==> src/rtl/btn_sel_ctrl_pkg.sv <==
// Shared definitions for the button-driven tap selector: step FSM state
// encodings, default timing constants for a 12 MHz CLK, and a counter width helper.
package btn_sel_ctrl_pkg;

  typedef enum logic [1:0] {
    IDLE   = 2'd0,
    DELAY  = 2'd1,
    REPEAT = 2'd2,
    BOTH   = 2'd3
  } step_state_t;

  localparam int unsigned DEF_DEB_CYCLES   = 240000;   // 20 ms
  localparam int unsigned DEF_REPEAT_DELAY = 6000000;  // 0.5 s
  localparam int unsigned DEF_REPEAT_RATE  = 1200000;  // 0.1 s

  // Bits needed to hold values 0 .. n-1 (at least 1).
  function automatic int unsigned cnt_width(input int unsigned n);
    return (n < 2) ? 1 : $clog2(n);
  endfunction

endpackage

==> src/rtl/btn_debounce.sv <==
// 2-FF synchroniser followed by a stability counter. The debounced level
// follows the synchronised level only after it has differed from the current
// debounced level for DEB_CYCLES consecutive cycles.
module btn_debounce
  import btn_sel_ctrl_pkg::*;
#(
  parameter int unsigned DEB_CYCLES = DEF_DEB_CYCLES
) (
  input  logic CLK,
  input  logic RST_N,
  input  logic BTN_RAW,
  output logic BTN_DB
);

  localparam int unsigned CNT_W = cnt_width(DEB_CYCLES);
  localparam logic [CNT_W-1:0] CNT_LAST = CNT_W'(DEB_CYCLES - 1);

  logic             sync1;
  logic             sync2;
  logic [CNT_W-1:0] cnt;

  // Bring the asynchronous button into the CLK domain.
  always_ff @(posedge CLK or negedge RST_N) begin
    if (!RST_N) begin
      sync1 <= 1'b0;
      sync2 <= 1'b0;
    end else begin
      sync1 <= BTN_RAW;
      sync2 <= sync1;
    end
  end

  // Restart the count on any agreement; commit the new level once it has held long enough.
  always_ff @(posedge CLK or negedge RST_N) begin
    if (!RST_N) begin
      cnt    <= '0;
      BTN_DB <= 1'b0;
    end else if (sync2 == BTN_DB) begin
      cnt <= '0;
    end else if (cnt == CNT_LAST) begin
      cnt    <= '0;
      BTN_DB <= sync2;
    end else begin
      cnt <= cnt + 1'b1;
    end
  end

endmodule

==> src/rtl/btn_sel_ctrl.sv <==
// Selector index controller: debounces the up/down buttons, turns presses into
// single-cycle steps with auto-repeat, and keeps SEL synchronous to CLK.
// Optional macro SEL_WRAP_EN: SEL wraps at the bounds and AT_LIMIT is tied low;
// without it SEL saturates at 0 and SEL_MAX.
module btn_sel_ctrl
  import btn_sel_ctrl_pkg::*;
#(
  parameter int unsigned SEL_W        = 5,
  parameter int unsigned SEL_MAX      = 31,
  parameter int unsigned SEL_INIT     = 0,
  parameter int unsigned DEB_CYCLES   = DEF_DEB_CYCLES,
  parameter int unsigned REPEAT_DELAY = DEF_REPEAT_DELAY,
  parameter int unsigned REPEAT_RATE  = DEF_REPEAT_RATE
) (
  input  logic             CLK,
  input  logic             RST_N,
  input  logic             BTN_UP,
  input  logic             BTN_DN,
  output logic [SEL_W-1:0] SEL,
  output logic             UP_PULSE,
  output logic             DN_PULSE,
  output logic             AT_LIMIT
);

  localparam int unsigned TMR_MAX = (REPEAT_DELAY > REPEAT_RATE) ? REPEAT_DELAY : REPEAT_RATE;
  localparam int unsigned TMR_W   = cnt_width(TMR_MAX + 1);
  localparam logic [TMR_W-1:0] DELAY_LD = TMR_W'(REPEAT_DELAY);
  localparam logic [TMR_W-1:0] RATE_LD  = TMR_W'(REPEAT_RATE);
  localparam logic [SEL_W-1:0] SEL_TOP  = SEL_W'(SEL_MAX);
  localparam logic [SEL_W-1:0] SEL_RST  = SEL_W'(SEL_INIT);

  logic             up_db, dn_db;
  logic             up_prev, dn_prev;
  step_state_t      state, state_nxt;
  logic [TMR_W-1:0] timer, timer_nxt;
  logic             dir_up, dir_nxt;
  logic             step_up, step_dn;
  logic             held;
  logic [SEL_W-1:0] sel_inc, sel_dec;

  btn_debounce #(.DEB_CYCLES(DEB_CYCLES)) u_deb_up (
    .CLK(CLK), .RST_N(RST_N), .BTN_RAW(BTN_UP), .BTN_DB(up_db)
  );

  btn_debounce #(.DEB_CYCLES(DEB_CYCLES)) u_deb_dn (
    .CLK(CLK), .RST_N(RST_N), .BTN_RAW(BTN_DN), .BTN_DB(dn_db)
  );

  // FSM state, repeat timer, held direction and edge-detect history.
  always_ff @(posedge CLK or negedge RST_N) begin
    if (!RST_N) begin
      state   <= IDLE;
      timer   <= '0;
      dir_up  <= 1'b0;
      up_prev <= 1'b0;
      dn_prev <= 1'b0;
    end else begin
      state   <= state_nxt;
      timer   <= timer_nxt;
      dir_up  <= dir_nxt;
      up_prev <= up_db;
      dn_prev <= dn_db;
    end
  end

  // Step decisions: first step on a rising debounced edge, then delay/repeat while held.
  always_comb begin
    state_nxt = state;
    timer_nxt = timer;
    dir_nxt   = dir_up;
    step_up   = 1'b0;
    step_dn   = 1'b0;
    held      = dir_up ? up_db : dn_db;
    if (up_db && dn_db) begin
      state_nxt = BOTH;
    end else begin
      case (state)
        IDLE: begin
          if (up_db && !up_prev) begin
            step_up   = 1'b1;
            dir_nxt   = 1'b1;
            state_nxt = DELAY;
            timer_nxt = DELAY_LD;
          end else if (dn_db && !dn_prev) begin
            step_dn   = 1'b1;
            dir_nxt   = 1'b0;
            state_nxt = DELAY;
            timer_nxt = DELAY_LD;
          end
        end
        DELAY, REPEAT: begin
          if (!held) begin
            state_nxt = IDLE;
          end else if (timer <= TMR_W'(1)) begin
            // Timer was loaded in the step cycle, so expiring at 1 spaces steps exactly.
            step_up   = dir_up;
            step_dn   = !dir_up;
            state_nxt = REPEAT;
            timer_nxt = RATE_LD;
          end else begin
            timer_nxt = timer - 1'b1;
          end
        end
        BOTH: begin
          if (!up_db && !dn_db) state_nxt = IDLE;
        end
        default: state_nxt = IDLE;
      endcase
    end
  end

  // Next SEL values for each direction at the bounds.
  always_comb begin
`ifdef SEL_WRAP_EN
    sel_inc  = (SEL >= SEL_TOP) ? '0 : SEL + 1'b1;
    sel_dec  = (SEL == '0) ? SEL_TOP : SEL - 1'b1;
    AT_LIMIT = 1'b0;
`else
    sel_inc  = (SEL < SEL_TOP) ? SEL + 1'b1 : SEL;
    sel_dec  = (SEL != '0) ? SEL - 1'b1 : SEL;
    AT_LIMIT = (SEL == '0) || (SEL == SEL_TOP);
`endif
  end

  // Register the strobes together with the SEL update they announce.
  always_ff @(posedge CLK or negedge RST_N) begin
    if (!RST_N) begin
      SEL      <= SEL_RST;
      UP_PULSE <= 1'b0;
      DN_PULSE <= 1'b0;
    end else begin
      UP_PULSE <= step_up;
      DN_PULSE <= step_dn;
      if (step_up)      SEL <= sel_inc;
      else if (step_dn) SEL <= sel_dec;
    end
  end

endmodule

==> config.mk <==
export PLATFORM = ihp-sg13g2
export DESIGN_NAME = btn_sel_ctrl
export DESIGN_NICKNAME = d
export VERILOG_FILES = /design/src/rtl/btn_sel_ctrl_pkg.sv /design/src/rtl/btn_debounce.sv /design/src/rtl/btn_sel_ctrl.sv
export SDC_FILE = /design/constraint.sdc
export NUM_CORES = 1
export LEC_CHECK = 0
export ABC_AREA = 1
export BUFFER_PORTS_ARGS = -buffer_cell sg13g2_buf_2
export CAP_MARGIN = 20
export CORE_ASPECT_RATIO = 0.6
export CORE_MARGIN = 20
export CORE_UTILIZATION = 60
export DETAILED_ROUTE_END_ITERATION = 10
export GPL_TIMING_DRIVEN = 1
export PLACE_DENSITY = 0.91
export REMOVE_ABC_BUFFERS = 1
export SKIP_LAST_GASP = 1
export SYNTH_ARGS = -nofsm -noshare
export SYNTH_HDL_FRONTEND = slang
export SYNTH_SLANG_ARGS = --single-unit
==> constraint.sdc <==
create_clock -name CLK -period 1.52 [get_ports CLK]
set_input_delay 0.152 -clock CLK [delete_from_list [all_inputs] [get_ports CLK]]
set_output_delay 0.152 -clock CLK [all_outputs]
set_load 0.005 [all_outputs]
==> ihp-sg13g2_excerpts/config.mk <==
# Some lines of ihp-sg13g2/config.mk
# A value set with ?= is a default, which the design's own settings replace.
export DONT_USE_CELLS += \
sg13g2_lgcp_1 \
sg13g2_sighold \
sg13g2_slgcp_1 \
sg13g2_dfrbp_2
export MIN_ROUTING_LAYER    ?= Metal2
export MAX_ROUTING_LAYER    ?= Metal5
==> ihp-sg13g2_excerpts/tech.lef <==
# Some lines of ihp-sg13g2/lef/sg13g2_tech.lef
LAYER Metal1
  TYPE ROUTING ;
  DIRECTION HORIZONTAL ;
  PITCH 0.42 ;
  WIDTH 0.16 ;
END Metal1
LAYER Metal2
  TYPE ROUTING ;
  DIRECTION VERTICAL ;
  PITCH 0.48 ;
  WIDTH 0.20 ;
END Metal2
LAYER Metal3
  TYPE ROUTING ;
  DIRECTION HORIZONTAL ;
  PITCH 0.42 ;
  WIDTH 0.20 ;
END Metal3
LAYER Metal4
  TYPE ROUTING ;
  DIRECTION VERTICAL ;
  PITCH 0.48 ;
  WIDTH 0.20 ;
END Metal4
LAYER Metal5
  TYPE ROUTING ;
  DIRECTION HORIZONTAL ;
  PITCH 0.42 ;
  WIDTH 0.20 ;
END Metal5
# Some lines of ihp-sg13g2/lef/sg13g2_stdcell.lef
SITE CoreSite
  CLASS CORE ;
  SIZE 0.48 BY 3.78 ;
END CoreSite
==> ihp-sg13g2_excerpts/setRC.tcl <==
# Some lines of ihp-sg13g2/setRC.tcl
# Resistance in kohm and capacitance in pF, per um of wire. Final timing uses extracted values instead.
set_layer_rc -layer Metal2 -resistance 2.53519E-03 -capacitance 1.69121E-04
set_layer_rc -layer Metal3 -resistance 1.54329E-03 -capacitance 1.82832E-04
set_layer_rc -layer Metal4 -resistance 6.31424E-04 -capacitance 1.66454E-04
set_layer_rc -layer Metal5 -resistance 6.84051E-04 -capacitance 8.57431E-05
set_wire_rc -signal -resistance 2.07259E-03 -capacitance 1.73072E-04
set_wire_rc -clock -resistance 2.48603E-03 -capacitance 1.44812E-04
==> ihp-sg13g2_excerpts/cells.lib <==
/* Parts of the Liberty data used for synthesis and timing (excerpt, values as in the source).
   Cells: for some kinds of gate, the type with the most total area after synthesis (run 1). It also
   covers part of the worst setup path after synthesis (run 1). Some of that path's arcs have their
   delay table, with only the index points near the path's slews and loads. Other cells, attributes
   and tables are omitted. */
/* ihp-sg13g2/lib/sg13g2_stdcell_typ_1p20V_25C.lib */
library (sg13g2_stdcell_typ_1p20V_25C) {
  delay_model : table_lookup;
  capacitive_load_unit (1,pf);
  leakage_power_unit : "1pW";
  time_unit : "1ns";
  voltage_unit : "1V";
  nom_temperature : 25;
  nom_voltage : 1.2;
  operating_conditions (sg13g2_stdcell_typ_1p20V_25C) {
    process : 1;
    temperature : 25;
    voltage : 1.2;
  }
  lu_table_template (TIMING_DELAY_7x7ds1) {
    variable_1 : input_net_transition;
    variable_2 : total_output_net_capacitance;
  }
  cell (sg13g2_a21oi_1) {
    area : 9.072;
    cell_leakage_power : 114.477;
    pin (Y) {
      direction : "output";
      function : "!((A1*A2)+B1)";
    }
    pin (A1) {
      direction : "input";
      capacitance : 0.00301392;
      rise_capacitance : 0.00298592;
      fall_capacitance : 0.00304192;
    }
    pin (A2) {
      direction : "input";
      capacitance : 0.00304949;
      rise_capacitance : 0.00309582;
      fall_capacitance : 0.00300316;
    }
    pin (B1) {
      direction : "input";
      capacitance : 0.00287829;
      rise_capacitance : 0.0029488;
      fall_capacitance : 0.00280779;
    }
  }
  cell (sg13g2_dfrbpq_1) {
    area : 48.9888;
    cell_leakage_power : 510.516;
    pin (Q) {
      direction : "output";
      function : "IQ";
      timing () {
        related_pin : "CLK";
        timing_sense : non_unate;
        timing_type : rising_edge;
        cell_fall (TIMING_DELAY_7x7ds1) {
          index_1 ("0.0186, 0.0966, 0.174");
          index_2 ("0.0234, 0.039");
          values ( \
            "0.209118, 0.243731", \
            "0.246853, 0.281603", \
            "0.272107, 0.306819" \
          );
        }
      }
    }
    pin (CLK) {
      direction : "input";
      capacitance : 0.00276968;
      rise_capacitance : 0.00296935;
      fall_capacitance : 0.00253673;
    }
    pin (D) {
      direction : "input";
      capacitance : 0.00141962;
      rise_capacitance : 0.00140953;
      fall_capacitance : 0.00142972;
    }
    pin (RESET_B) {
      direction : "input";
      capacitance : 0.00508666;
      rise_capacitance : 0.00509659;
      fall_capacitance : 0.00507838;
    }
    ff (IQ,IQN) {
      clear : "RESET_B'";
      clocked_on : "CLK";
      next_state : "D";
    }
  }
  cell (sg13g2_inv_1) {
    area : 5.4432;
    cell_leakage_power : 63.0032;
    pin (Y) {
      direction : "output";
      function : "!(A)";
      timing () {
        related_pin : "A";
        timing_sense : negative_unate;
        timing_type : combinational;
        cell_fall (TIMING_DELAY_7x7ds1) {
          index_1 ("0.0186, 0.0966");
          index_2 ("0.001, 0.0234");
          values ( \
            "0.0198838, 0.0721482", \
            "0.0396842, 0.11785" \
          );
        }
      }
    }
    pin (A) {
      direction : "input";
      capacitance : 0.00286745;
      rise_capacitance : 0.0029192;
      fall_capacitance : 0.00281571;
    }
  }
  cell (sg13g2_nand2_1) {
    area : 7.2576;
    cell_leakage_power : 81.2456;
    pin (Y) {
      direction : "output";
      function : "!(A*B)";
    }
    pin (A) {
      direction : "input";
      capacitance : 0.00288593;
      rise_capacitance : 0.00292764;
      fall_capacitance : 0.00284422;
    }
    pin (B) {
      direction : "input";
      capacitance : 0.00297812;
      rise_capacitance : 0.00309603;
      fall_capacitance : 0.0028602;
    }
  }
  cell (sg13g2_nand2_2) {
    area : 10.8864;
    pin (Y) {
      direction : "output";
      function : "!(A*B)";
      timing () {
        related_pin : "A";
        timing_sense : negative_unate;
        timing_type : combinational;
        cell_fall (TIMING_DELAY_7x7ds1) {
          index_1 ("0.0186, 0.0966, 0.174");
          index_2 ("0.001, 0.0468");
          values ( \
            "0.027759, 0.128487", \
            "0.0486642, 0.169885", \
            "0.0604594, 0.205843" \
          );
        }
      }
    }
    pin (A) {
      direction : "input";
      capacitance : 0.00559162;
      rise_capacitance : 0.00568422;
      fall_capacitance : 0.00549903;
    }
    pin (B) {
      direction : "input";
      capacitance : 0.00571313;
      rise_capacitance : 0.00595231;
      fall_capacitance : 0.00547395;
    }
  }
  cell (sg13g2_nor2_1) {
    area : 7.2576;
    cell_leakage_power : 82.9235;
    pin (Y) {
      direction : "output";
      function : "!(A+B)";
    }
    pin (A) {
      direction : "input";
      capacitance : 0.00304068;
      rise_capacitance : 0.00301218;
      fall_capacitance : 0.00306918;
    }
    pin (B) {
      direction : "input";
      capacitance : 0.00291906;
      rise_capacitance : 0.00299277;
      fall_capacitance : 0.00284534;
    }
  }
  cell (sg13g2_nor2_2) {
    area : 10.8864;
    pin (Y) {
      direction : "output";
      function : "!(A+B)";
      timing () {
        related_pin : "B";
        timing_sense : negative_unate;
        timing_type : combinational;
        cell_fall (TIMING_DELAY_7x7ds1) {
          index_1 ("0.0186, 0.0966");
          index_2 ("0.001, 0.0234, 0.039");
          values ( \
            "0.0197571, 0.0476104, 0.0650549", \
            "0.0386333, 0.0870498, 0.10944" \
          );
        }
      }
    }
    pin (A) {
      direction : "input";
      capacitance : 0.00580332;
      rise_capacitance : 0.0057576;
      fall_capacitance : 0.00584904;
    }
    pin (B) {
      direction : "input";
      capacitance : 0.00560432;
      rise_capacitance : 0.00575112;
      fall_capacitance : 0.00545751;
    }
  }
}
# --- The excerpt's cells in the synthesized netlist (run 1) ---
synth_cell_usage:
  columns: ["lib_cell", "n", "total_area_um2"]
  rows:
  - ["dfrbpq_1", 77, 3772.1]
  - ["nand2_1", 70, 508.0]
  - ["nor2_1", 70, 508.0]
  - ["inv_1", 59, 321.1]
  - ["a21oi_1", 18, 163.3]
  - ["nand2_2", 4, 43.5]
  - ["nor2_2", 4, 43.5]
  - ["other types (20)", 124, 1300.9]
  - ["all cells", 426, 6660.6]

# --- Slew, load and delay along the worst setup path after synthesis (run 1) ---
# OpenSTA, ideal clock, no wires.
synth_path_start:
  path_type: "register to register"
  launch_clk_at_ns: 0.0000
synth_arcs:
  columns: ["lib_cell", "pins", "edges", "input_slew_ns", "fanout", "output_load_pF", "arc_delay_ns"]
  rows:
  - ["dfrbpq_1", "CLK->Q", "rise->fall", 0.0000, 8, 0.0271, 0.2083]
  - ["nand2_2", "B->Y", "fall->rise", 0.0896, 2, 0.0089, 0.0609]
  - ["inv_2", "A->Y", "rise->fall", 0.0446, 5, 0.0146, 0.0419]
  - ["nor2_1", "B->Y", "fall->rise", 0.0324, 2, 0.0064, 0.0718]
  - ["nand3_1", "A->Y", "rise->fall", 0.0729, 5, 0.0175, 0.1679]
  - ["inv_2", "A->Y", "fall->rise", 0.1684, 4, 0.0151, 0.0769]
  - ["nor2_2", "B->Y", "rise->fall", 0.0628, 6, 0.0289, 0.0772]
  - ["inv_4", "A->Y", "fall->rise", 0.0748, 10, 0.0339, 0.0583]
  - ["nand2_2", "A->Y", "rise->fall", 0.0506, 2, 0.0083, 0.0537]
  - ["nor2_2", "B->Y", "fall->rise", 0.0426, 2, 0.0059, 0.0531]
  - ["inv_1", "A->Y", "rise->fall", 0.0464, 2, 0.0057, 0.0398]
  - ["nor2_1", "B->Y", "fall->rise", 0.0291, 2, 0.0058, 0.0675]
  - ["nand2_1", "A->Y", "rise->fall", 0.0688, 3, 0.0081, 0.0784]
  - ["or2_1", "B->X", "fall->fall", 0.0654, 2, 0.0059, 0.1194]
  - ["nand2_1", "A->Y", "fall->rise", 0.0371, 1, 0.0029, 0.0336]
  - ["nand3_1", "A->Y", "rise->fall", 0.0273, 1, 0.0014, 0.0494]
synth_path_end:
  arrival_time_ns: 1.2581
  t_required_ns: 1.3926
  path_slack_ns: 0.1345

==> summary.md, run 1 <==
| Metric | Value |
|---|---|
| First-pass GRT wire length | `about 17000 um` |
| Tap Count | `0` |
| CP bufs+invs | `1` |
| CTS tree | `built` |
| CTS Buffer Depth | `2` |
| Min cycle time layout | `between 1.5 and 2 ns` |
| Crit path max-delay cell type | `dfrbpq_1` |
| Detailed Route Iter0 Violations | `about 140` |
| WL/cell | `22.0 um` |
| Pin count of the biggest net entering global routing | `17` |
| Post-synth top area share | `0.566` |
| Dpl ws | `-0.0859 ns` |
| Status | `finished, violations left` |
| Final clock skew | `~0.009 ns` |
| GR Overflow Total | `0` |
| CP arrival | `between 1.5 and 2 ns` |
| Nets | `approximately 510` |
| Setup WS post-layout | `between 0.006 and 0.007 ns` |
| Pwr Total | `between 4 and 5 mW` |
| Die W | `~180 um` |
| Crit path kind | `flop to flop` |
| H-tree depth | `4` |
| Worst Path Required | `roughly 1.7 ns` |
| Top post-synthesis cells by area | `dfrbpq_1 (57%), nand2_1 (7.6%), nor2_1 (7.6%)` |
| Ports | `12` |
| Cells after Synth | `about 430` |
| Setup violators final | `0` |
| Post-synthesis cell type count | `27` |
| Vias per Instance | `between 6 and 7` |
| Worst hold slack | `0.0330 ns` |
| Relative slew slack | `0.907` |
| Max-cap violations | `0` |
| Clock latency on the worst-skew pair | `~0.33 ns` |
| CTS buffer count | `17` |
| Initial Utilization | `0.649` |
| CP top delay family | `simple AND/OR/NAND/NOR gates` |
| # diodes | `0` |
| Placement Rows | `20` |
| Routed Antenna Nets | `0` |
| Synth warnings | `1` |
| Vias | `roughly 3200` |
| Root buffer cell | `buf_4` |
| Setup crit end kind | `flop` |
| CP peak stage delay | `about 0.19 ns` |
| Mean area per synthesized cell | `15.6 um^2` |
| WL Metal3 | `approximately 5100 um` |
| Clock slew at reported path FFs | `about 0.030 ns` |
| Worst path cell trace | `nor2_1 > nand2b_1 > nor3_2 > nand2_2 > nor2_2 > nand2_2 > nor2_2 > nand2_2 > nor2_2 > nand3_1 > nor2_1 > inv_2 > a21o_1` |
| Core ar. | `0.0103 mm^2` |
| Tcrit/Tclk final | `0.996` |
| Post-synthesis sequential area ratio | `0.566` |
| Final setup TNS | `0 ns` |
| Clk sinks | `77` |
| Metal4 WL | `~500 um` |
| Fill count | `approximately 400` |
| Max layer used | `Metal5` |
| HPWL after DPL | `about 7700 um` |
| Mapped cell area | `0.00666 mm^2` |
| Initial DRT Pass Iterations | `4` |
| RSZ-0062 raised after global routing | `yes` |
| Die area | `between 0.02 and 0.025 mm^2` |
| Metal2 wire length | `between 5000 and 6000 um` |
| Yosys reg bits | `77` |
| Worst-margin pin slew | `0.232 ns` |
| Layout cell share with drive strength beyond 1 | `0.163` |
| Area growth syn-to-layout | `15.5%` |
| Vias in the first global route | `a little over 3000` |
| Global placement routability congestion | `roughly 0.5` |
| Initial antenna violation count | `0` |
| Max Freq | `0.661 GHz` |
| Failing checks | `max-fanout violations` |
| Max-slew violation count | `0` |
| Worst Hold Class | `primary input to asynchronous set/reset pin` |
| DRC | `0` |
| PD cells | `between 500 and 600 mW/mm^2` |
| Leakage | `roughly 210 nW` |
| Synth area leader | `dfrbpq_1` |
| WL final | `11200 um` |
| CP max FO | `3` |
| Final Hold Vio Count | `0` |
| Chip Height | `between 100 and 150 um` |
| GRT Util Overall | `0.0712` |
| Port buffer count | `11` |
| VDD IR max | `around 6000 uV` |
| Pins over their fanout limit | `1` |
| CP Launch Type | `flop` |
-- registers in the layout, summed over array words and instances (netlist names) --
register         count
u_deb_dn.sync1       1
dir_up               1
u_deb_up.sync1       1
dn_prev              1
u_deb_up.sync2       1
u_deb_dn.cnt        18
up_prev              1
timer               23
u_deb_dn.BTN_DB      1
state                2
u_deb_dn.sync2       1
DN_PULSE             1
SEL                  5
UP_PULSE             1
u_deb_up.BTN_DB      1
u_deb_up.cnt        18
-- layout make-up --
type,instances,area (um^2),area share
clock inverter,3,16.3,0.00212
timing repair buffer,64,510,0.0663
sequential,77,3780,0.492
inverter,62,354,0.0460
clock buffer,17,392,0.0510
multi-input combinational,285,2630,0.343
-- what timing repair did --
item	4_1_cts	5_1_grt
endpoints found under the hold margin	2	0
hold buffers	2	0
setup endpoints to repair	10	27
pin swaps	4	19
setup buffers	3	13
resized for setup	3	31
-- metrics by stage --
| stage | util | cells | area [um^2] |
|---|---|---|---|
| 2_1_floorplan | - | 424 | 6650 |
| 3_3_place_gp | 0.682 | 470 | 7000 |
| 3_5_place_dp | 0.682 | 470 | 7000 |
| 4_1_cts | 0.729 | 495 | 7480 |
| 5_1_grt | 0.749 | 508 | 7690 |
| 6_report | 0.749 | 508 | 7690 |
-- cells by family after synthesis --
| family | share of synthesized area |
|---|---|
| AND/OR/NAND/NOR | 0.303 |
| buffers and inverters | 0.0542 |
| AO/OA/AOI/OAI | 0.0444 |
| XOR/XNOR | 0.0240 |
| multiplexers | 0.00817 |
| flip-flops | 0.566 |
-- path summary, 6_finish.rpt --
kind / startpoint / endpoint / slack (ns) / cells after the start
max in group asynchronous: RST_N / timer[10] / 0.94 / 3
min reg2reg: u_deb_up.sync1 / u_deb_up.sync2 / 0.19 / 0
min in group CLK: u_deb_up.sync1 / u_deb_up.sync2 / 0.19 / 0
max: timer[1] / timer[22] / 0.007 / 13
min: RST_N / SEL[2] / 0.03 / 1
max reg2reg: timer[1] / timer[22] / 0.007 / 13
-- power breakdown --
| part | switching, mW | internal (mW) |
|---|---|---|
| combinational | 0.0462 | 0.0194 |
| sequential | 0.00612 | 2.75 |
| clock | 0.514 | 0.798 |
| total | 0.567 | 3.57 |
-- cells in the mapped netlist --
cell type	instances
dfrbpq_1	77
nand2_1	70
nor2_1	70
inv_1	59
nor3_1	41
a21oi_1	18
nand3_1	13
o21ai_1	12
nand4_1	11
xnor2_1	8
nand2b_1	6
nor3_2	6
nand2_2	4
nor2_2	4
nor2b_1	4
nor4_1	4
mux2_1	3
nand3b_1	3
xor2_1	3
buf_1	2
inv_2	2
a21o_1	1
a22oi_1	1
inv_4	1
nor2b_2	1
or2_1	1
or3_1	1
-- placed cells by master, fill, tap and decap left out --
cell | netlist | final
a21o_1 | 1 | 1
a21oi_1 | 18 | 17
a21oi_2 | 0 | 1
a22oi_1 | 1 | 1
buf_1 | 2 | 47
buf_2 | 0 | 15
buf_4 | 0 | 1
buf_8 | 0 | 16
dfrbpq_1 | 77 | 70
dfrbpq_2 | 0 | 7
dlygate4sd3_1 | 0 | 2
inv_1 | 59 | 58
inv_2 | 2 | 6
inv_4 | 1 | 1
mux2_1 | 3 | 3
nand2_1 | 70 | 62
nand2_2 | 4 | 12
nand2b_1 | 6 | 6
nand3_1 | 13 | 13
nand3b_1 | 3 | 3
nand4_1 | 11 | 11
nor2_1 | 70 | 63
nor2_2 | 4 | 11
nor2b_1 | 4 | 3
nor2b_2 | 1 | 2
nor3_1 | 41 | 38
nor3_2 | 6 | 9
nor4_1 | 4 | 2
nor4_2 | 0 | 2
o21ai_1 | 12 | 12
or2_1 | 1 | 1
or3_1 | 1 | 1
xnor2_1 | 8 | 8
xor2_1 | 3 | 3
-- metal layers --
layer	track usage	up-vias
Metal1	-	1602
Metal2	0.171	1433
Metal3	0.118	113
Metal4	0.00266	7
Metal5	0	-
Power figures use the tool's default switching activity.
==> run 2: changes to the inputs <==
--- a/config.mk
+++ b/config.mk
@@ -5,15 +5,14 @@
 export SDC_FILE = /design/constraint.sdc
 export NUM_CORES = 1
 export LEC_CHECK = 0
-export ABC_AREA = 1
 export BUFFER_PORTS_ARGS = -buffer_cell sg13g2_buf_2
 export CAP_MARGIN = 20
 export CORE_ASPECT_RATIO = 0.6
 export CORE_MARGIN = 20
-export CORE_UTILIZATION = 60
+export CORE_UTILIZATION = 61
 export DETAILED_ROUTE_END_ITERATION = 10
 export GPL_TIMING_DRIVEN = 1
-export PLACE_DENSITY = 0.91
+export PLACE_DENSITY = 0.92
 export REMOVE_ABC_BUFFERS = 1
 export SKIP_LAST_GASP = 1
 export SYNTH_ARGS = -nofsm -noshare
==> run 2 against run 1 <==
Final cell count decreased by 12%. Largest cell class unchanged. Combinational power down 6.8%. Critical endpoint is now SEL[1]. The run ends with max-fanout violations, negative setup slack unresolved. Clock skew shrank 0.0022 ns. Flip-flop and latch count stayed put. Highest routed layer is now Metal4. Sequential power hardly changed. Routed wire length fell by 5.5%. Total power about the same. Core utilization decreased by 4.2 points. Via count shrank 7.9%. Critical path type unchanged. Clock power hardly changed.
==> summary.md, run 2 <==
| Metric | Value |
|---|---|
| Ports | `12 (unchanged)` |
| Post-synth top cells | `dfrbpq_1 (77), nor2_1 (62), xnor2_1 (27)` |
| Max-cap violations | `0 (unchanged)` |
| Port buffer count | `11 (unchanged)` |
| Routed Antenna Nets | `0 (unchanged)` |
| Post-synthesis cell type count | `39 (+44%)` |
| Die area | `0.0216 mm^2 (+1.1%)` |
| CP arrival | `1.70 ns (-0.04 ns)` |
| CP Launch Type | `flop` |
| Pwr Total | `4.14 mW (about the same)` |
| Pins over their fanout limit | `1 (unchanged)` |
| Leakage | `246 nW (+15%)` |
| Detailed Route Iter0 Violations | `146 (+2.1%)` |
| Die W | `177 um (+0.58%)` |
| Setup crit end kind | `flop` |
| Placement Rows | `21 (+5.0%)` |
| Status | `finished, violations left` |
| Fill count | `474 (+17%)` |
| Max reg flops | `23 (unchanged)` |
| Setup violators final | `1 (+1)` |
| # diodes | `0 (unchanged)` |
| Max Freq | `0.658 GHz (-0.44%)` |
| CP peak stage delay | `0.22 ns (+0.03 ns)` |
| Final Hold Vio Count | `0 (unchanged)` |
| Worst Hold Class | `primary input to asynchronous set/reset pin` |
| Root buffer cell | `buf_4` |
| Metal3 Track Usage GR | `0.118 (-0.000543)` |
| Min cycle time layout | `1.52 ns (+0.00669 ns)` |
| Synth warnings | `1 (unchanged)` |
| Yosys reg bits | `77 (unchanged)` |
| Biggest regs | `timer: 23 flops, u_deb_dn.cnt: 18 flops, u_deb_up.cnt: 18 flops` |
| Most used cell, CP | `nand3_1` |
| CTS Buffer Depth | `2 (unchanged)` |
| Crit path max-delay cell type | `or4_1` |
| Post-synth top area share | `0.549 (-0.0175)` |
| Max-slew violation count | `0 (unchanged)` |
| Setup WS post-layout | `-0.0000919 ns (-0.00669 ns)` |
| Mean area per synthesized cell | `18.0 um^2 (+15%)` |
| WL final | `10600 um (-5.5%)` |
| Worst Path Required | `1.70 ns (-0.04 ns)` |
| FF-to-FF setup slack | `-0.00009 ns (about the same)` |
| Tap Count | `0 (unchanged)` |
| Top post-synthesis cells by area | `dfrbpq_1 (55%), nor2_1 (6.5%), xnor2_1 (5.7%)` |
| First-pass GRT wire length | `16900 um (-3.3%)` |
| Initial DRT Pass Iterations | `4 (unchanged)` |
| DRC | `0 (unchanged)` |
| Primary FF master, synth | `dfrbpq_1` |
| Nets | `451 (-12%)` |
| Vias per Instance | `6.49 (+4.4%)` |
| Synth area leader | `dfrbpq_1` |
| PD cells | `540 mW/mm^2 (+0.28%)` |
| Worst-margin pin slew | `0.252 ns (+0.0197 ns)` |
| RR Endpoint | `SEL[1]` |
| Failing checks | `max-fanout violations, negative setup slack` |
| Mapped cell area | `0.00687 mm^2 (+3.2%)` |
| CTS buffer count | `17 (unchanged)` |
| Cells after Synth | `382 (-10%)` |
| Clk sinks | `77 (unchanged)` |
| Final core occ | `0.707 (-0.0423)` |
| CP top delay family | `simple AND/OR/NAND/NOR gates` |
| H-tree depth | `4 (unchanged)` |
| Core ar. | `0.0109 mm^2 (+5.7%)` |
| Vias | `2906 (-7.9%)` |
| HPWL after DPL | `7570 um (-1.3%)` |
| Relative slew slack | `0.899 (-0.00785)` |
| Initial antenna violation count | `0 (unchanged)` |
| WL/cell | `23.6 um (+7.2%)` |
| Layout cell share with drive strength beyond 1 | `0.125 (-0.0384)` |
| Final clock skew | `0.00685 ns (-0.00218 ns)` |
| Reg2reg path depth | `7 (-6)` |
| VDD IR max | `10700 uV (+79%)` |
| RSZ-0062 raised after global routing | `yes` |
| CTS tree | `built` |
| Metal2 usage | `0.160 (-0.0109)` |
| Worst r2r src | `timer[11]` |
| Pin count of the biggest net entering global routing | `17 (unchanged)` |
| Chip Height | `122 um (+0.50%)` |
| Clock latency on the worst-skew pair | `0.33 ns (about the same)` |
| Initial Utilization | `0.633 (-0.0157)` |
| Post-synthesis sequential area ratio | `0.549 (-0.0175)` |
| Most common cell in the netlist | `dfrbpq_1` |
| GR Overflow Total | `0 (unchanged)` |
| CP bufs+invs | `0 (-1)` |
| Global placement routability congestion | `0.463 (-7.6%)` |
| Tcrit/Tclk final | `1.00 (+0.00440)` |
| Clock slew at reported path FFs | `0.03 ns (about the same)` |
| Area growth syn-to-layout | `11.6%` |
| Most frequent cells in the layout | `dfrbpq_1 (76), nor2_1 (61), buf_1 (40)` |
| Largest Register | `timer` |
| Most Crowded Layer GR | `Metal2` |
| Commonest non-fill, non-tap cell in the layout | `dfrbpq_1` |
| Vias in the first global route | `2953 (-2.4%)` |
| CP max FO | `6 (+3)` |
| Crit path kind | `flop to flop` |
| Worst path cell trace | `or2_2 > or4_1 > nor4_2 > a21oi_2 > nand3_1 > nand3_1 > a221oi_1` |
| Grt Metal4 use | `0 (-0.00266)` |
| GRT Util Overall | `0.0682 (-0.00304)` |
## run 2: worst max path at each step
stage          startpoint   endpoint  slack, ns  cells after the start
4_1_cts         timer[11]  timer[15]      0.003                      8
5_1_grt         timer[11]     SEL[1]      -0.05                      7
2_1_floorplan   timer[11]  timer[11]       0.07                      6
3_3_place_gp    timer[11]   timer[6]       0.07                      7
6_report        timer[11]     SEL[1]   -0.00009                      7
3_5_place_dp    timer[11]  timer[16]      0.009                      8
## run 2: final cells by class
type | count | area [um^2] | area share
Inverter | 19 | 103 | 0.0135
Timing Repair Buffer | 56 | 450 | 0.0586
Multi-Input combinational cell | 276 | 2940 | 0.383
Clock buffer | 17 | 392 | 0.0511
Clock inverter | 3 | 16.3 | 0.00213
Sequential cell | 77 | 3770 | 0.492
## run 2: repair_timing
| action | in CTS | in global routing |
|---|---|---|
| hold endpoints to repair | 2 | 0 |
| hold buffers | 2 | 0 |
| endpoints found under the setup margin | 0 | 21 |
| gates resized for setup | 0 | 9 |
| setup buffers | 0 | 7 |
## run 2: kinds of logic (layout without fill, tap and decap cells)
kind of cell / Yosys count / after routing / synth area share
simple gates: 183 / 183 / 0.246
flops: 77 / 77 / 0.549
compound gates: 45 / 45 / 0.0697
xor+xnor: 45 / 45 / 0.0950
buf+inv: 29 / 95 / 0.0322
mux: 3 / 3 / 0.00792
## run 2: routing by layer
metal / part of all wire / up-vias / wire length [um]
Metal1: - / 1492 / -
Metal2: 0.49 / 1344 / 5230
Metal3: 0.47 / 70 / 4990
Metal4: 0.034 / 0 / 365
Metal5: 0 / - / 0
## run 2: per-stage QoR
stage / setup slack, ns / instances / TNS [ns] / hold slack (ns) / cell area [um^2]
after floorplan: 0.0657 / 372 / 0 / 0.184 / 6760
after global placement: 0.0718 / 419 / 0 / 0.187 / 7120
after detailed placement: 0.00860 / 419 / 0 / 0.187 / 7120
after CTS: 0.00313 / 441 / 0 / 0.0563 / 7560
after global routing: -0.0506 / 448 / -0.221 / 0.0404 / 7670
final: -0.0000919 / 448 / -0.0000919 / 0.0707 / 7670
## run 2: power by group
| group | switching, mW | total (mW) | internal [mW] |
|---|---|---|---|
| logic | 0.0412 | 0.0612 | 0.0199 |
| clock network | 0.517 | 1.32 | 0.798 |
| registers | 0.00915 | 2.76 | 2.75 |
| total | 0.567 | 4.14 | 3.57 |
==> run 3: changes to the inputs <==
--- a/config.mk
+++ b/config.mk
@@ -9,10 +9,10 @@
 export CAP_MARGIN = 20
 export CORE_ASPECT_RATIO = 0.6
 export CORE_MARGIN = 20
-export CORE_UTILIZATION = 61
+export CORE_UTILIZATION = 30
 export DETAILED_ROUTE_END_ITERATION = 10
 export GPL_TIMING_DRIVEN = 1
-export PLACE_DENSITY = 0.92
+export PLACE_DENSITY = 0.55
 export REMOVE_ABC_BUFFERS = 1
 export SKIP_LAST_GASP = 1
 export SYNTH_ARGS = -nofsm -noshare
==> run 3 against run 2 <==
The flow still finishes with violations (max-fanout violations, negative setup slack). Die area grew 71%. Sequential share of layout area shrank 3.5 points. Via count grew 0.31%. Routed wire length grew 2.8%. Fmax shrank 8.1%. Design area grew 7.8%. Worst hold slack gained 0.039 ns. Register-to-register slack lost 0.13 ns. Critical path type unchanged.
==> summary.md, run 3 (same netlist as run 2, synthesis figures left out) <==
| Metric | Value |
|---|---|
| Status | `finished, violations left` |
| Failing checks | `max-fanout violations, negative setup slack` |
| Commonest non-fill, non-tap cell in the layout | `dfrbpq_1` |
| Worst Path Required | `1.70 ns (about the same)` |
| Nets | `483 (+7.1%)` |
| Initial DRT Pass Iterations | `6 (+2)` |
| Metal4 WL | `213 um (-42%)` |
| Relative slew slack | `0.877 (-0.0221)` |
| GRT Util Overall | `0.0403 (-0.0279)` |
| Reg2reg path depth | `15 (+8)` |
| Post-DP Area | `0.00716 mm^2 (+0.56%)` |
| Setup crit end kind | `flop` |
| DRC | `0 (unchanged)` |
| Clock latency on the worst-skew pair | `0.30 ns (-0.03 ns)` |
| Min cycle time layout | `1.65 ns (+0.134 ns)` |
| Pins over their fanout limit | `1 (unchanged)` |
| Crit path kind | `flop to flop` |
| Biggest regs | `timer: 23 flops, u_deb_dn.cnt: 18 flops, u_deb_up.cnt: 18 flops` |
| Die W | `235 um (+33%)` |
| Post-route cell area | `0.00827 mm^2 (+7.8%)` |
| HPWL after DPL | `7480 um (-1.1%)` |
| Detailed Route Iter0 Violations | `102 (-30%)` |
| Seq pwr share | `0.546 (-0.122)` |
| RSZ-0062 raised after global routing | `yes` |
| Chip Height | `157 um (+29%)` |
| Most frequent cells in the layout | `dfrbpq_1 (73), buf_1 (65), nor2_1 (61)` |
| Layout cell share with drive strength beyond 1 | `0.138 (+0.0125)` |
| CP bufs+invs | `12 (+12)` |
| Routed Antenna Nets | `0 (unchanged)` |
| CTS Buffer Depth | `2 (unchanged)` |
| Metal2 wire length | `5370 um (+2.5%)` |
| CTS buffer count | `17 (unchanged)` |
| Area growth syn-to-layout | `20.4%` |
| Core ar. | `0.0221 mm^2 (+100%)` |
| First-pass GRT wire length | `17200 um (+1.7%)` |
| Max Freq | `0.605 GHz (-8.1%)` |
| CP max FO | `2 (-4)` |
| Switching power | `0.705 mW (+24%)` |
| H-tree depth | `4 (unchanged)` |
| WL/cell | `22.7 um (-4.0%)` |
| Most used cell, CP | `buf_1` |
| Initial Utilization | `0.311 (-0.322)` |
| # diodes | `0 (unchanged)` |
| Max-cap violations | `0 (unchanged)` |
| CP top delay family | `buffers and inverters` |
| Worst-margin pin slew | `0.308 ns (+0.0554 ns)` |
| Worst hold slack | `0.110 ns (+0.0390 ns)` |
| VDD IR max | `18000 uV (+68%)` |
| GR Overflow Total | `0 (unchanged)` |
| Setup WS post-layout | `-0.134 ns (-0.134 ns)` |
| PD cells | `612 mW/mm^2 (+13%)` |
| Root buffer cell | `buf_8` |
| Largest Register | `timer` |
| Internal power | `4.36 mW (+22%)` |
| WL final | `10900 um (+2.8%)` |
| Setup violators final | `1 (unchanged)` |
| Fill count | `1378 (+190%)` |
| Vias per Instance | `6.07 (-6.4%)` |
| Final clock skew | `0.0126 ns (+0.00576 ns)` |
| Ports | `12 (unchanged)` |
| Clk sinks | `77 (unchanged)` |
| Vias in the first global route | `2996 (+1.5%)` |
| Die area | `0.0370 mm^2 (+71%)` |
| Vias | `2915 (+0.31%)` |
| WL Metal3 | `5300 um (+6.3%)` |
| Tap Count | `0 (unchanged)` |
| Pin count of the biggest net entering global routing | `17 (unchanged)` |
| Worst Hold Class | `primary input to asynchronous set/reset pin` |
| Tcrit/Tclk final | `1.09 (+0.0879)` |
| Final Hold Vio Count | `0 (unchanged)` |
| Crit path max-delay cell type | `dfrbpq_2` |
| Final core occ | `0.374 (-0.332)` |
| Switching share of power | `0.139 (+0.00217)` |
| Clock network fraction of total power | `0.441 (+0.123)` |
| CP arrival | `1.84 ns (+0.14 ns)` |
| CP Launch Type | `flop` |
| Initial antenna violation count | `0 (unchanged)` |
| Clock slew at reported path FFs | `0.03 ns (about the same)` |
| Placement Rows | `30 (+43%)` |
| Max-slew violation count | `0 (unchanged)` |
| Global placement routability congestion | `0.468 (+1.2%)` |
| CP peak stage delay | `0.19 ns (-0.03 ns)` |
| Max reg flops | `23 (unchanged)` |
| Worst path cell trace | `nor4_2 > buf_2 > buf_1 > buf_1 > buf_1 > buf_1 > buf_1 > buf_1 > buf_1 > buf_1 > buf_1 > buf_1 > buf_1 > and3_1 > o21ai_1` |
| Port buffer count | `11 (unchanged)` |
| Critical Path Stages | `15 (+8)` |
| Gate power share | `0.013 (-0.002)` |
| Leakage | `913 nW (+270%)` |
| CTS tree | `built` |
## run 3: cell types whose count changed in the layout (fill, tap and decap cells not counted), moves of 3 or more
cell / before / now
buf_16: 0 / 16
dfrbpq_1: 76 / 73
buf_1: 40 / 65
dfrbpq_2: 1 / 4
buf_8: 16 / 1
buf_2: 14 / 21
## run 3: path summary, 6_finish.rpt
path	endpoint	slack, ns	from
worst max-delay path	timer[8]	-0.13	timer[7]
worst max register to register	timer[8]	-0.13	timer[7]
max in group asynchronous	timer[12]	0.93	RST_N
worst min register to register	u_deb_dn.sync2	0.19	u_deb_dn.sync1
min in group CLK	u_deb_dn.sync2	0.19	u_deb_dn.sync1
worst min-delay path	u_deb_dn.cnt[8]	0.11	RST_N
## run 3: cell type report
| type | instances | area, um^2 | area share |
|---|---|---|---|
| Sequential cell | 77 | 3780 | 0.457 |
| Timing Repair Buffer | 88 | 695 | 0.0840 |
| Clock buffer | 17 | 749 | 0.0906 |
| Multi-Input combinational cell | 276 | 2930 | 0.354 |
| Inverter | 19 | 103 | 0.0125 |
| Clock inverter | 3 | 16.3 | 0.00197 |
## run 3: per-layer routing
metal	vias to the layer above	share of wire	global-route usage
Metal1	1553	-	-
Metal2	1315	0.49	0.0846
Metal3	47	0.49	0.0771
Metal4	0	0.020	0
Metal5	-	0	0
## run 3: repair_timing
item                                    4_1_cts  5_1_grt
endpoints found under the hold margin         2        0
pin swaps                                     1        9
hold buffers                                  2        0
resized for setup                             1       14
setup buffers                                 1       34
endpoints found under the setup margin        7       22
## run 3: through the flow
step / worst slack, ns / TNS (ns) / total power [mW] / std cells
global route: -0.223 / -0.569 / 5.20 / 480
floorplan: 0.0657 / 0 / 2.81 / 372
CTS: 0.00919 / 0 / 5.11 / 447
finish: -0.134 / -0.134 / 5.06 / 480
global placement: 0.00520 / 0 / 2.85 / 424
detailed placement: -0.0221 / -0.0444 / 2.85 / 424
## run 3: power by group through the flow
stage | sequential, mW | clock, mW | combinational, mW
2_1_floorplan | 2.79 | 0 | 0.0170
6_report | 2.77 | 2.23 | 0.0637
3_5_place_dp | 2.79 | 0 | 0.0628
3_3_place_gp | 2.79 | 0 | 0.0612
4_1_cts | 2.77 | 2.27 | 0.0665
5_1_grt | 2.77 | 2.36 | 0.0726
